File: src/rtl/fifo_rr_scheduler.sv
// Round-robin mover from 4 source FIFOs to 4 destination FIFOs, routed by the word's top 2 bits.
// Pop to push takes 2 cycles; pause stalls new grants but lets in-flight words finish.
module fifo_rr_scheduler #(
  parameter int DATA_WIDTH = 6,
  parameter int N_SRC      = 4
) (
  input  logic                        clk,
  input  logic                        reset,
  input  logic [N_SRC-1:0]            src_empty,
  input  logic [N_SRC*DATA_WIDTH-1:0] src_data,
  input  logic [N_SRC-1:0]            dst_pausa,
  output logic [N_SRC-1:0]            src_pop,
  output logic [N_SRC-1:0]            dst_push,
  output logic [DATA_WIDTH-1:0]       data_out,
  output logic [1:0]                  state,
  output logic                        busy
);

  localparam int IW = $clog2(N_SRC);

  typedef enum logic [1:0] {
    IDLE = 2'd0,
    RUN  = 2'd1,
    HOLD = 2'd2
  } state_t;

  state_t                  state_q;
  logic   [1:0]            cooldown [N_SRC];
  logic   [IW-1:0]         last_grant;
  logic                    s1_vld;
  logic   [IW-1:0]         s1_idx;
  logic                    s2_vld;
  logic   [IW-1:0]         s2_idx;
  logic   [N_SRC-1:0]      eligible;
  logic                    grant_vld;
  logic   [IW-1:0]         grant_idx;
  logic   [IW-1:0]         cand;
  logic   [DATA_WIDTH-1:0] word;

  assign state = state_q;

  // Search begins one past the last winner; the final candidate is last_grant itself.
  always_comb begin
    eligible  = '0;
    grant_vld = 1'b0;
    grant_idx = '0;
    cand      = '0;
    for (int i = 0; i < N_SRC; i++) begin
      eligible[i] = !src_empty[i] && (cooldown[i] == 2'd0);
    end
    for (int k = 1; k <= N_SRC; k++) begin
      cand = last_grant + IW'(k);
      if (!grant_vld && eligible[cand]) begin
        grant_vld = 1'b1;
        grant_idx = cand;
      end
    end
  end

  always_comb begin
    word = src_data[s2_idx*DATA_WIDTH +: DATA_WIDTH];
  end

  always_ff @(posedge clk or posedge reset) begin
    if (reset) begin
      state_q    <= IDLE;
      src_pop    <= '0;
      dst_push   <= '0;
      data_out   <= '0;
      busy       <= 1'b0;
      last_grant <= IW'(N_SRC - 1);
      s1_vld     <= 1'b0;
      s1_idx     <= '0;
      s2_vld     <= 1'b0;
      s2_idx     <= '0;
      for (int i = 0; i < N_SRC; i++) begin
        cooldown[i] <= 2'd0;
      end
    end else begin
      for (int i = 0; i < N_SRC; i++) begin
        if (cooldown[i] != 2'd0) cooldown[i] <= cooldown[i] - 2'd1;
      end
      src_pop <= '0;
      s1_vld  <= 1'b0;
      if (|dst_pausa) begin
        state_q <= HOLD;
      end else if (grant_vld) begin
        state_q               <= RUN;
        src_pop               <= N_SRC'(1) << grant_idx;
        s1_vld                <= 1'b1;
        s1_idx                <= grant_idx;
        last_grant            <= grant_idx;
        // Covers the source's 2-cycle empty-flag lag after a pop.
        cooldown[grant_idx]   <= 2'd2;
      end else begin
        state_q <= IDLE;
      end
      s2_vld   <= s1_vld;
      s2_idx   <= s1_idx;
      dst_push <= '0;
      if (s2_vld) begin
        data_out <= word;
        dst_push <= N_SRC'(1) << word[DATA_WIDTH-1 -: 2];
      end
      busy <= (!(|dst_pausa) && grant_vld) || s1_vld;
    end
  end

endmodule
File: config.mk
export PLATFORM = ihp-sg13g2
export DESIGN_NAME = fifo_rr_scheduler
export DESIGN_NICKNAME = d
export VERILOG_FILES = /design/src/rtl/fifo_rr_scheduler.sv
export SDC_FILE = /design/constraint.sdc
export NUM_CORES = 1
export LEC_CHECK = 0
export BUFFER_PORTS_ARGS = -buffer_cell sg13g2_buf_2
export CAP_MARGIN = 20
export CORE_UTILIZATION = 45
export DETAILED_ROUTE_END_ITERATION = 10
export GPL_TIMING_DRIVEN = 0
export PLACE_DENSITY = 0.73
export SLEW_MARGIN = 30
export SYNTH_ARGS = -nofsm -noshare
export SYNTH_HDL_FRONTEND = slang
export SYNTH_SLANG_ARGS = --single-unit
File: constraint.sdc
create_clock -name clk -period 2.3 [get_ports clk]
set_input_delay 0.115 -clock clk [delete_from_list [all_inputs] [get_ports clk]]
set_output_delay 0.115 -clock clk [all_outputs]
set_load 0.02 [all_outputs]
=== Word-level counts from Yosys, hierarchy flattened ===
Cells that the tools add are included.

* $lt $le $gt $ge: 6
* Reduce and logical (&&, ||, !) cells: 28
* Multiplexer cells: 31
* Shift-type cells: 3
* Bitwise logic cells: 5
* Multiply operators: 1
* Add/sub/neg operators: 7

{| class="wikitable"
|+ Operators with widths
! cell !! count
|-
| indexed part select 24 x 6 -> 6 bit || 1
|-
| 2-to-1 mux 2 bit || 10
|-
| 2-to-1 mux 8 bit || 2
|-
| less-than comparator 2 x 3 -> 1 bit, second input constant || 4
|-
| 2-to-1 mux 4 bit || 3
|-
| 2-to-1 mux 1 bit || 11
|-
| logical AND 1 bit || 9
|-
| binary-select mux 1 bit (select 2 bit) || 4
|-
| logical NOT 1 bit || 8
|-
| logical NOT 2 bit || 4
|-
| nonzero test 2 bit || 4
|-
| left shift 1 x 2 -> 4 bit, first input constant || 2
|-
| subtractor 2 x 1 -> 2 bit, second input constant || 4
|-
| adder 2 bit, second input constant || 2
|-
| AND 4 bit || 1
|-
| demux 2 bit (select 2 bit) || 1
|-
| multiplier 2 x 2 -> 4 bit, second input constant || 1
|-
| NOT 4 bit || 1
|-
| bitwise OR 4 bit || 1
|-
| OR reduction 4 bit || 1
|-
| greater-or-equal comparator 3 bit, second input constant || 1
|-
| less-than comparator 3 x 1 -> 1 bit, second input constant || 1
|-
| NOT 2 -> 3 bit || 1
|-
| adder 2 x 1 -> 2 bit, second input constant || 1
|-
| other kinds (3) || 3
|}

* Output and inout bits: 17
* Input port bits: 34
* Flip-flop bits (word level): 33
* Logic and storage cells: 95

=== Logic depth before layout (Yosys ltp) ===
Gate-level depths: netlist of the first run.

* Word-level depth: 23
* Gate-level depth with buffers: 5
* Depth with buffers taken out: 5

=== Least setup slack after synthesis of the first run ===
Ideal clock, no wire load.

* Path type: reg-to-reg
* Start: reg cooldown[0] (netlist name)
* End: reg cooldown[1] (netlist name)
* Stages on the path, launching flop included: 6
* Clock period less this slack: 1027 ps
* Slack: 1273 ps
* Required time: 2171 ps
* Library setup time: 129 ps
* Buffers on the path: 0
* Arrival time: 898 ps
* Cell sequence: dfrbpq_1 -> nor4_2 -> nand2_2 -> a221oi_1 -> nand2_2 -> o21ai_1

* Longest elaborated chain between the ends: 22
* Elaborated cells between the ends (all ways): 36
* Classes of those cells: 1 x add/sub; 2 x order compare; 21 x mux; 2 x bitwise; 10 x reduce/logical

{| class="wikitable"
|+ Ends and longest elaborated chain
! item !! line !! text
|-
| start, declared || 28 || <nowiki>logic [1:0] cooldown [N_SRC];</nowiki>
|-
| start signal, assigned by index || 77 || <nowiki>cooldown[i] <= 2'd0;</nowiki>
|-
| start signal, assigned by index || 94 || <nowiki>cooldown[grant_idx] <= 2'd2;</nowiki>
|-
| logical NOT 2 bit || 49 || <nowiki>eligible[i] = !src_empty[i] && (cooldown[i] == 2'd0);</nowiki>
|-
| logical AND 1 bit || 49 ||
|-
| binary-select mux 1 bit (select 2 bit) || 53 || <nowiki>if (!grant_vld && eligible[cand]) begin</nowiki>
|-
| 2-to-1 mux 1 bit (implied by the code) || 53 ||
|-
| 2-to-1 mux 1 bit || 53 ||
|-
| logical NOT 1 bit || 53 ||
|-
| logical AND 1 bit || 53 ||
|-
| 2-to-1 mux 1 bit || 53 ||
|-
| (+6 left out) || n/a ||
|-
| NOT 2 -> 3 bit (implied by the code) || 94 ||
|-
| greater-or-equal comparator 3 bit (implied by the code) / less-than comparator 3 x 1 -> 1 bit (equally long branches) || 94 ||
|-
| logical AND 1 bit (implied by the code) || 94 ||
|-
| 2-to-1 mux 2 bit (implied by the code) || 94 ||
|-
| demux 2 bit (select 2 bit) || 94 ||
|-
| bitwise OR 4 bit (no source line) || n/a ||
|-
| 2-to-1 mux 8 bit || 87 || <nowiki>end else if (grant_vld) begin</nowiki>
|-
| 2-to-1 mux 8 bit * || 85 || <nowiki>if (|dst_pausa) begin</nowiki>
|}

Mark *: on every way between the ends. The rest lies on a longest branch, timed or not. The select of a mux whose other input is x is not followed.
A chain may end at the register's enable or synchronous reset.

=== Worst setup path after layout of the first run ===
Same ends and word-level chain as after synthesis.

==> results.txt, run 1 <==
outcome = finished, final reports clean
Tapcells = 0
gpl congestion = 0.540
FF+latch count, synth = 32
hold path startpoint = dst_pausa[3]
Mapped Area = 2520 um2
PortBufs = 50
Worst R2R Path Depth = 5
setup tns final = 0 ps
Multi-input gate area = 889 um2
hpwl dp = 3770 um
CP Launch Type = flop
clock tree from TritonCTS = built
Placed Cells = 166
achievable clock frequency = 812 MHz
Mapped Cells = 111
Yosys top cell area share = 0.621
most common cell after layout, fill and taps aside = buf_2
Critical Path AT = 1310 ps
RSZ-0062 raised after global routing = no
Area contributors post-synth = dfrbpq_1 62%, mux4_1 9.1%, mux2_1 3.6%, nor2_1 2.9%, nor2b_1 2.5%
per-cell routed wire length = 26.3 um
starting density of the core = 0.472
post-layout min period = 1230 ps
slew margin rel. = 0.863
highest-count cells in the layout ignoring fill and taps = 50 x buf_2, 32 x dfrbpq_1, 10 x nor2_1, 9 x buf_1, 9 x buf_4
crit-path most repeated cell = nand2_2
fillers = 289
power per cell area = 454 nW/um2
Worst Tran Pin Value = 344 ps
Register Area = 1570 um2
largest net degree at the start of global routing = 9
CP max stage cell = a221oi_1
vias in the first global route = 1126
Root Driver = buf_4
die area = 12100 um2
Worst-path clk slew = 40 ps
vias = 1030
Cell variety after synth = 23
area leader, netlist = dfrbpq_1
WHS = 127 ps
final hold vios = 0
sequential area share after synthesis = 0.621
# diodes = 0
crit share post-route = 0.535
worst vdd ir = 3.25 mV
Ys Warns = 1
CP Class = reg -> reg
Pre-antenna DRT Iters = 4
cts hold-fix bufs = 0
Die X = 110 um
initial DRC count = 64
Via-to-Cell Ratio = 5.89
Leak Pwr = 0.154 uW
postcts setup bufs = 0
share of cells above drive strength 1 = 0.383
initial antenna violation count = 0
IO Pins = 51
worst-path fanout max = 5
hold endpoint = src_pop[3]
# H-tree levels = 3
clk sinks = 32
Core Footprint = 5340 um2
drt total wl = 4610 um
Tot GR Track Use = 0.0582
Hold Path Depth = 4
max-slew violations = 0
Synth Net Count = 145
nets = 211
reg-to-reg endpoint = cooldown[1]
antenna-violating nets left = 0
setup violators final = 0
# Max-Cap Violations = 0
clock latency on the worst-skew pair = 210 ps
worst r2r src = cooldown[0]
FP Rows = 19
Worst EP required = 2380 ps
element type at the critical path end = flop
CTS Buffer Depth = 2
max-fanout violation count = 0
gr ovfl total = 0
Fin Clk Skew = 3.29 ps
die extent in y = 110 um
r2r setup slk = 1070 ps
P&R area growth vs syn = 24.6%
worst min path class = in -> reg
Finished Layout Cells = 175
first-pass GRT wire length = 7420 um
DRC viols = 0
syn_area_per_cell = 22.7 um2
CTS Buf Count = 9
Cell Chain, Critical Path = nor4_2, nand2_2, a221oi_1, nand2_2, o21ai_1
Max stage delay on crit path = 310 ps
post-CTS sizing = 0
==> registers in the layout, summed over array words and instances (netlist names) <==
signal,count
cooldown,8
s2_idx,2
dst_push,4
s1_idx,2
state,2
data_out,6
busy,1
s2_vld,1
src_pop,4
last_grant,2
==> worst max-delay path, delay by kind of cell, from the launching register on <==
family	cells	cell delay (ps)
compound gates	2	410
flops	1	220
simple gates	3	470
==> report_power, final <==
part | switching (uW) | internal (uW) | total, uW
combinational | 132 | 145 | 277
clock | 119 | 143 | 262
sequential | 25.9 | 861 | 887
total | 277 | 1150 | 1430
==> through the flow <==
stage / area [um2] / power [uW] / utilization / worst slack, ps
3_3_place_gp: 2980 / 1160 / 0.557 / 1120
6_report: 3140 / 1430 / 0.588 / 1070
2_1_floorplan: 2520 / 1080 / - / 1270
5_1_grt: 3140 / 1490 / 0.588 / 968
4_1_cts: 3140 / 1440 / 0.588 / 1070
3_5_place_dp: 3010 / 1170 / 0.564 / 1070
==> area by class of cell <==
type	count	area share
buffer	4	0.00923
clock buffer	9	0.0415
multi-input combinational	68	0.283
inverter	7	0.0121
timing repair buffer	55	0.156
sequential	32	0.499
==> cell usage after synthesis <==
master / instances
nor4_1: 1
a21o_1: 1
a21oi_1: 3
and2_1: 3
nor3_1: 1
a221oi_1: 3
dfrbpq_1: 32
or2_1: 3
nor2b_1: 7
o21ai_1: 7
or3_1: 1
a22oi_1: 1
mux4_1: 6
nand3_1: 1
nor4_2: 2
nor3_2: 3
nor2_1: 10
nand2_1: 7
nand2_2: 2
mux2_1: 5
inv_1: 7
buf_1: 4
a21oi_2: 1
==> metal layers <==
| metal | routed length, um | track usage |
|---|---|---|
| Metal5 | 0 | 0 |
| Metal4 | 89 | 0 |
| Metal2 | 2280 | 0.139 |
| Metal3 | 2240 | 0.0988 |
==> worst max-delay path by stage <==
stage                      startpoint          end  slack, ps  cells after the start
after floorplan           cooldown[0]  cooldown[1]       1270                      5
after global placement    cooldown[0]  cooldown[1]       1120                      5
after detailed placement  cooldown[0]  cooldown[1]       1070                      5
after CTS                 cooldown[0]  cooldown[1]       1070                      5
after global routing      cooldown[0]  cooldown[1]        970                      5
final                     cooldown[0]  cooldown[1]       1070                      5
==> cells by family after synthesis <==
logic type	share of synthesized area
DFF	0.621
buffers and inverters	0.0266
and+or+nand+nor	0.157
AOI/OAI and AO/OA	0.0683
muxes	0.127
Power figures use the tool's default switching activity.
==> run 2, diff against run 1 <==
==> constraint.sdc (replaced) <==
create_clock -name clk -period 1.2 [get_ports clk]
set_input_delay 0.06 -clock clk [delete_from_list [all_inputs] [get_ports clk]]
set_output_delay 0.06 -clock clk [all_outputs]
set_load 0.02 [all_outputs]
==> run 2 against run 1 <==
  * Final area grew 0.52%
  * Clock skew is essentially flat
  * Via count is essentially flat
  * Wire length grew 0.85%
  * Sequential cell count is the same
  * Fmax grew 11%
  * Hold slack lost 54 ps
==> results.txt, run 2 (synthesis results as in run 1) <==
Reg with most FFs = cooldown
antenna-violating nets left = 0
IO Pins = 51
worst setup path endpoint = cooldown[1]
worst setup path startpoint = cooldown[0]
DRC viols = 0
gr ovfl total = 0
CP Class = reg -> reg
most common cell after layout, fill and taps aside = buf_2
# H-tree levels = 3
first-pass GRT wire length = 7430 um
Worst-path clk slew = 40 ps
reg-to-reg endpoint = cooldown[1]
Die X = 110 um
gpl congestion = 0.540
share of cells above drive strength 1 = 0.384
r2r setup slk = 90 ps
Pwr Total = 2740 uW
crit share post-route = 0.923
Via-to-Cell Ratio = 5.81
slew margin rel. = 0.885
max-fanout violation count = 0
vias in the first global route = 1133
worst vdd ir = 6.22 mV
Worst EP required = 1280 ps
nets = 213
post-layout min period = 1110 ps
per-cell routed wire length = 26.2 um
worst r2r src = cooldown[0]
Leak Pwr = 0.153 uW
PortBufs = 50
Root Driver = buf_4
hpwl dp = 3770 um
starting density of the core = 0.472
# diodes = 0
CP Launch Type = flop
biggest regs = cooldown (8), data_out (6)
Core Footprint = 5340 um2
max reg flops = 8
post-CTS sizing = 0
setup violators final = 0
Tot GR Track Use = 0.0583
WHS = 72.9 ps
clock tree from TritonCTS = built
fin worst setup slack = 92.4 ps
outcome = finished, final reports clean
vias = 1029
Fin Clk Skew = 3.39 ps
Finished Core Util = 0.592
final hold vios = 0
max-slew violations = 0
clk sinks = 32
# Max-Cap Violations = 0
power per cell area = 867 nW/um2
CTS Buf Count = 9
Tapcells = 0
P&R area growth vs syn = 25.2%
element type at the critical path end = flop
die area = 12100 um2
initial DRC count = 89
worst-path fanout max = 5
highest-count cells in the layout ignoring fill and taps = 51 x buf_2, 32 x dfrbpq_1, 10 x buf_1, 10 x nor2_1, 9 x buf_4
Place WS = -33.0 ps
achievable clock frequency = 903 MHz
CTS Buffer Depth = 2
Worst R2R Path Depth = 5
RSZ-0062 raised after global routing = no
largest net degree at the start of global routing = 9
die extent in y = 110 um
setup tns final = 0 ps
FP Rows = 19
Pre-antenna DRT Iters = 4
clock latency on the worst-skew pair = 210 ps
worst min path class = in -> reg
fillers = 289
initial antenna violation count = 0
Critical Path AT = 1190 ps
Worst Tran Pin Value = 289 ps
drt total wl = 4640 um
[run 2: cell types whose count changed in the layout (fill, tap and decap cells not counted), sizes merged]
cell and change:
buf +2
[run 2: area by class of cell]
| type | count | area [um2] | share of cell area |
|---|---|---|---|
| buffer | 4 | 29.0 | 0.00918 |
| clock buffer | 9 | 131 | 0.0413 |
| inverter | 7 | 38.1 | 0.0121 |
| multi-input combinational | 68 | 889 | 0.281 |
| sequential | 32 | 1570 | 0.496 |
| timing repair buffer | 57 | 506 | 0.160 |
[run 2: per-stage QoR]
stage / instances / cell area, um2
6_report: 177 / 3160
5_1_grt: 177 / 3160
4_1_cts: 176 / 3150
3_5_place_dp: 166 / 3010
3_3_place_gp: 161 / 2980
2_1_floorplan: 111 / 2520
[run 2: worst min-delay path by stage]
stage	to	cells past startpoint	slack, ps	from
6_report	src_pop[3]	4	70	dst_pausa[3]
5_1_grt	src_pop[3]	4	60	dst_pausa[3]
4_1_cts	src_pop[3]	4	60	dst_pausa[3]
3_5_place_dp	s2_idx[1]	0	200	s1_idx[1]
3_3_place_gp	s2_idx[1]	0	200	s1_idx[1]
2_1_floorplan	s2_idx[1]	0	190	s1_idx[1]
[run 2: per-layer routing]
| metal | up-vias | wire length (um) | GRT usage |
|---|---|---|---|
| Metal1 | 558 | - | - |
| Metal2 | 451 | 2310 | 0.137 |
| Metal3 | 20 | 2230 | 0.0988 |
| Metal4 | 0 | 100 | 0.00200 |
| Metal5 | - | 0 | 0 |
[run 2: power breakdown]
part | total, uW | switching (uW) | internal (uW)
clock network | 501 | 228 | 273
registers | 1700 | 49.9 | 1650
logic | 538 | 255 | 284
[run 2: repair_timing]
item	in CTS	in global routing
pin swaps	1	3
hold buffers	0	0
setup buffers	1	1
endpoints found under the setup margin	2	5
[run 2: worst max-delay path, cell delays in order (launching register included)]
cell,delay [ps]
dfrbpq_1,220
nor4_2,210
nand2_2,100
a221oi_1,210
nand2_2,140
o21ai_1,100
==> run 3, diff against run 2 <==
--- a/config.mk
+++ b/config.mk
@@ -7,10 +7,10 @@
 export LEC_CHECK = 0
 export BUFFER_PORTS_ARGS = -buffer_cell sg13g2_buf_2
 export CAP_MARGIN = 20
-export CORE_UTILIZATION = 45
+export CORE_ASPECT_RATIO = 0.5
+export CORE_UTILIZATION = 30
 export DETAILED_ROUTE_END_ITERATION = 10
 export GPL_TIMING_DRIVEN = 0
-export PLACE_DENSITY = 0.73
 export SLEW_MARGIN = 30
 export SYNTH_ARGS = -nofsm -noshare
 export SYNTH_HDL_FRONTEND = slang
==> run 3 against run 2 <==
  * Critical path depth rose by 1
  * Register-to-register slack got worse by 20 ps
  * Cell count rose by 2.3%
  * Sequential cell count did not move
  * Clock power barely moved
  * Global-route usage fell by 1.6 points
  * Critical path type unchanged
  * Clock-buffer cell count did not move
  * Non-clock buffer count rose by 4
  * Combinational power rose by 0.7%
==> results.txt, run 3 (synthesis results as in run 1) <==
nets = 217
Reg with most FFs = cooldown
vias in the first global route = 1130
post-layout min period = 1130 ps
FP Rows = 16
die extent in y = 99.9 um
antenna-violating nets left = 0
IO Pins = 51
initial antenna violation count = 0
switching pwr = 533 uW
# diodes = 0
die area = 16400 um2
Leak Pwr = 0.306 uW
crit share post-route = 0.943
WHS = 79.5 ps
element type at the critical path end = flop
initial DRC count = 101
achievable clock frequency = 884 MHz
Clk pwr share = 0.182
setup tns final = 0 ps
CTS Buffer Depth = 2
worst min path class = in -> reg
largest net degree at the start of global routing = 9
highest-count cells in the layout ignoring fill and taps = 50 x buf_2, 30 x dfrbpq_1, 15 x buf_1, 10 x nor2_1, 9 x buf_4
max reg flops = 8
Core Footprint = 7810 um2
Reg power frac = 0.620
slew margin rel. = 0.884
final hold vios = 0
starting density of the core = 0.323
clk sinks = 32
Metal4 WL = 121 um
Tot GR Track Use = 0.0420
vias = 1031
Critical Path AT = 1220 ps
outcome = finished, final reports clean
internal power = 2210 uW
Worst-path clk slew = 40 ps
Comb pwr share = 0.197
Fin Clk Skew = 3.56 ps
most common cell after layout, fill and taps aside = buf_2
clock latency on the worst-skew pair = 220 ps
CTS Buf Count = 9
power per cell area = 860 nW/um2
clock tree from TritonCTS = built
Metal3 WL = 1970 um
max-fanout violation count = 0
Root Driver = buf_4
Cell Chain, Critical Path = nor4_2, nand2_2, a221oi_1, buf_1, buf_1, a22oi_1
hpwl dp = 3720 um
CP Launch Type = flop
setup violators final = 0
per-cell routed wire length = 26.0 um
wl on Metal2 = 2620 um
Pwr Total = 2750 uW
P&R area growth vs syn = 26.5%
share of cells above drive strength 1 = 0.381
Finished Core Util = 0.409
Tapcells = 0
sw frac = 0.194
PortBufs = 50
# H-tree levels = 3
Via-to-Cell Ratio = 5.70
crit-path most repeated cell = buf_1
Max stage delay on crit path = 220 ps
worst-path fanout max = 5
gpl congestion = 0.497
CP max stage cell = a221oi_1
drt total wl = 4710 um
first-pass GRT wire length = 7310 um
Die X = 165 um
Worst EP required = 1280 ps
biggest regs = cooldown (8), data_out (6)
CP Class = reg -> reg
gr ovfl total = 0
worst vdd ir = 6.50 mV
Worst Tran Pin Value = 292 ps
DRC viols = 0
max-slew violations = 0
# Max-Cap Violations = 0
Pre-antenna DRT Iters = 4
-- run 3: layout make-up --
type,instances,area [um2]
multi-input cells,68,889
repair buffers,61,533
fillers,475,4620
plain buffers,4,29.0
inverters,7,38.1
clock buffers,9,131
flip-flops and latches,32,1570
-- run 3: power by group through the flow --
stage               logic, uW  clock network, uW  registers (uW)
global placement          518                  0            1720
detailed placement        531                  0            1720
CTS                       537                519            1700
floorplan                 306                  0            1760
global route              592                564            1720
finish                    542                501            1700
-- run 3: worst paths after layout --
kind / startpoint / end / slack (ps) / cells after the start
setup / recovery: cooldown[1] / last_grant[1] / 70 / 6
hold / removal: dst_pausa[3] / state[1] / 80 / 3
setup reg to reg: cooldown[1] / last_grant[1] / 70 / 6
hold reg to reg: s1_idx[0] / s2_idx[0] / 210 / 0
max in group asynchronous: reset / dst_push[0] / 510 / 5
min in group asynchronous: reset / src_pop[3] / 160 / 3
-- run 3: what timing repair did --
item	4_1_cts	5_1_grt
setup buffers	1	5
hold buffers	0	0
setup endpoints to repair	3	7
gates cloned	0	0
resized for setup	0	2
pin swaps	1	7
-- run 3: routing by layer --
metal / share of wire / track usage / up-vias
Metal5: 0 / 0 / -
Metal4: 0.026 / 0 / 0
Metal3: 0.42 / 0.0622 / 25
Metal2: 0.56 / 0.113 / 439
Metal1: - / - / 567
-- run 3: critical path, delay by kind of cell (launching register included) --
family,cells,cell delay (ps)
compound gates,2,300
buf+inv,2,230
flops,1,210
simple gates,2,280
-- run 3: stage by stage --
step	std cells	area (um2)	setup slack, ps
2_1_floorplan	111	2520	173
3_3_place_gp	161	2980	-1.44
3_5_place_dp	166	3010	-39.8
4_1_cts	176	3150	37.3
5_1_grt	181	3190	-18.5
6_report	181	3190	68.2
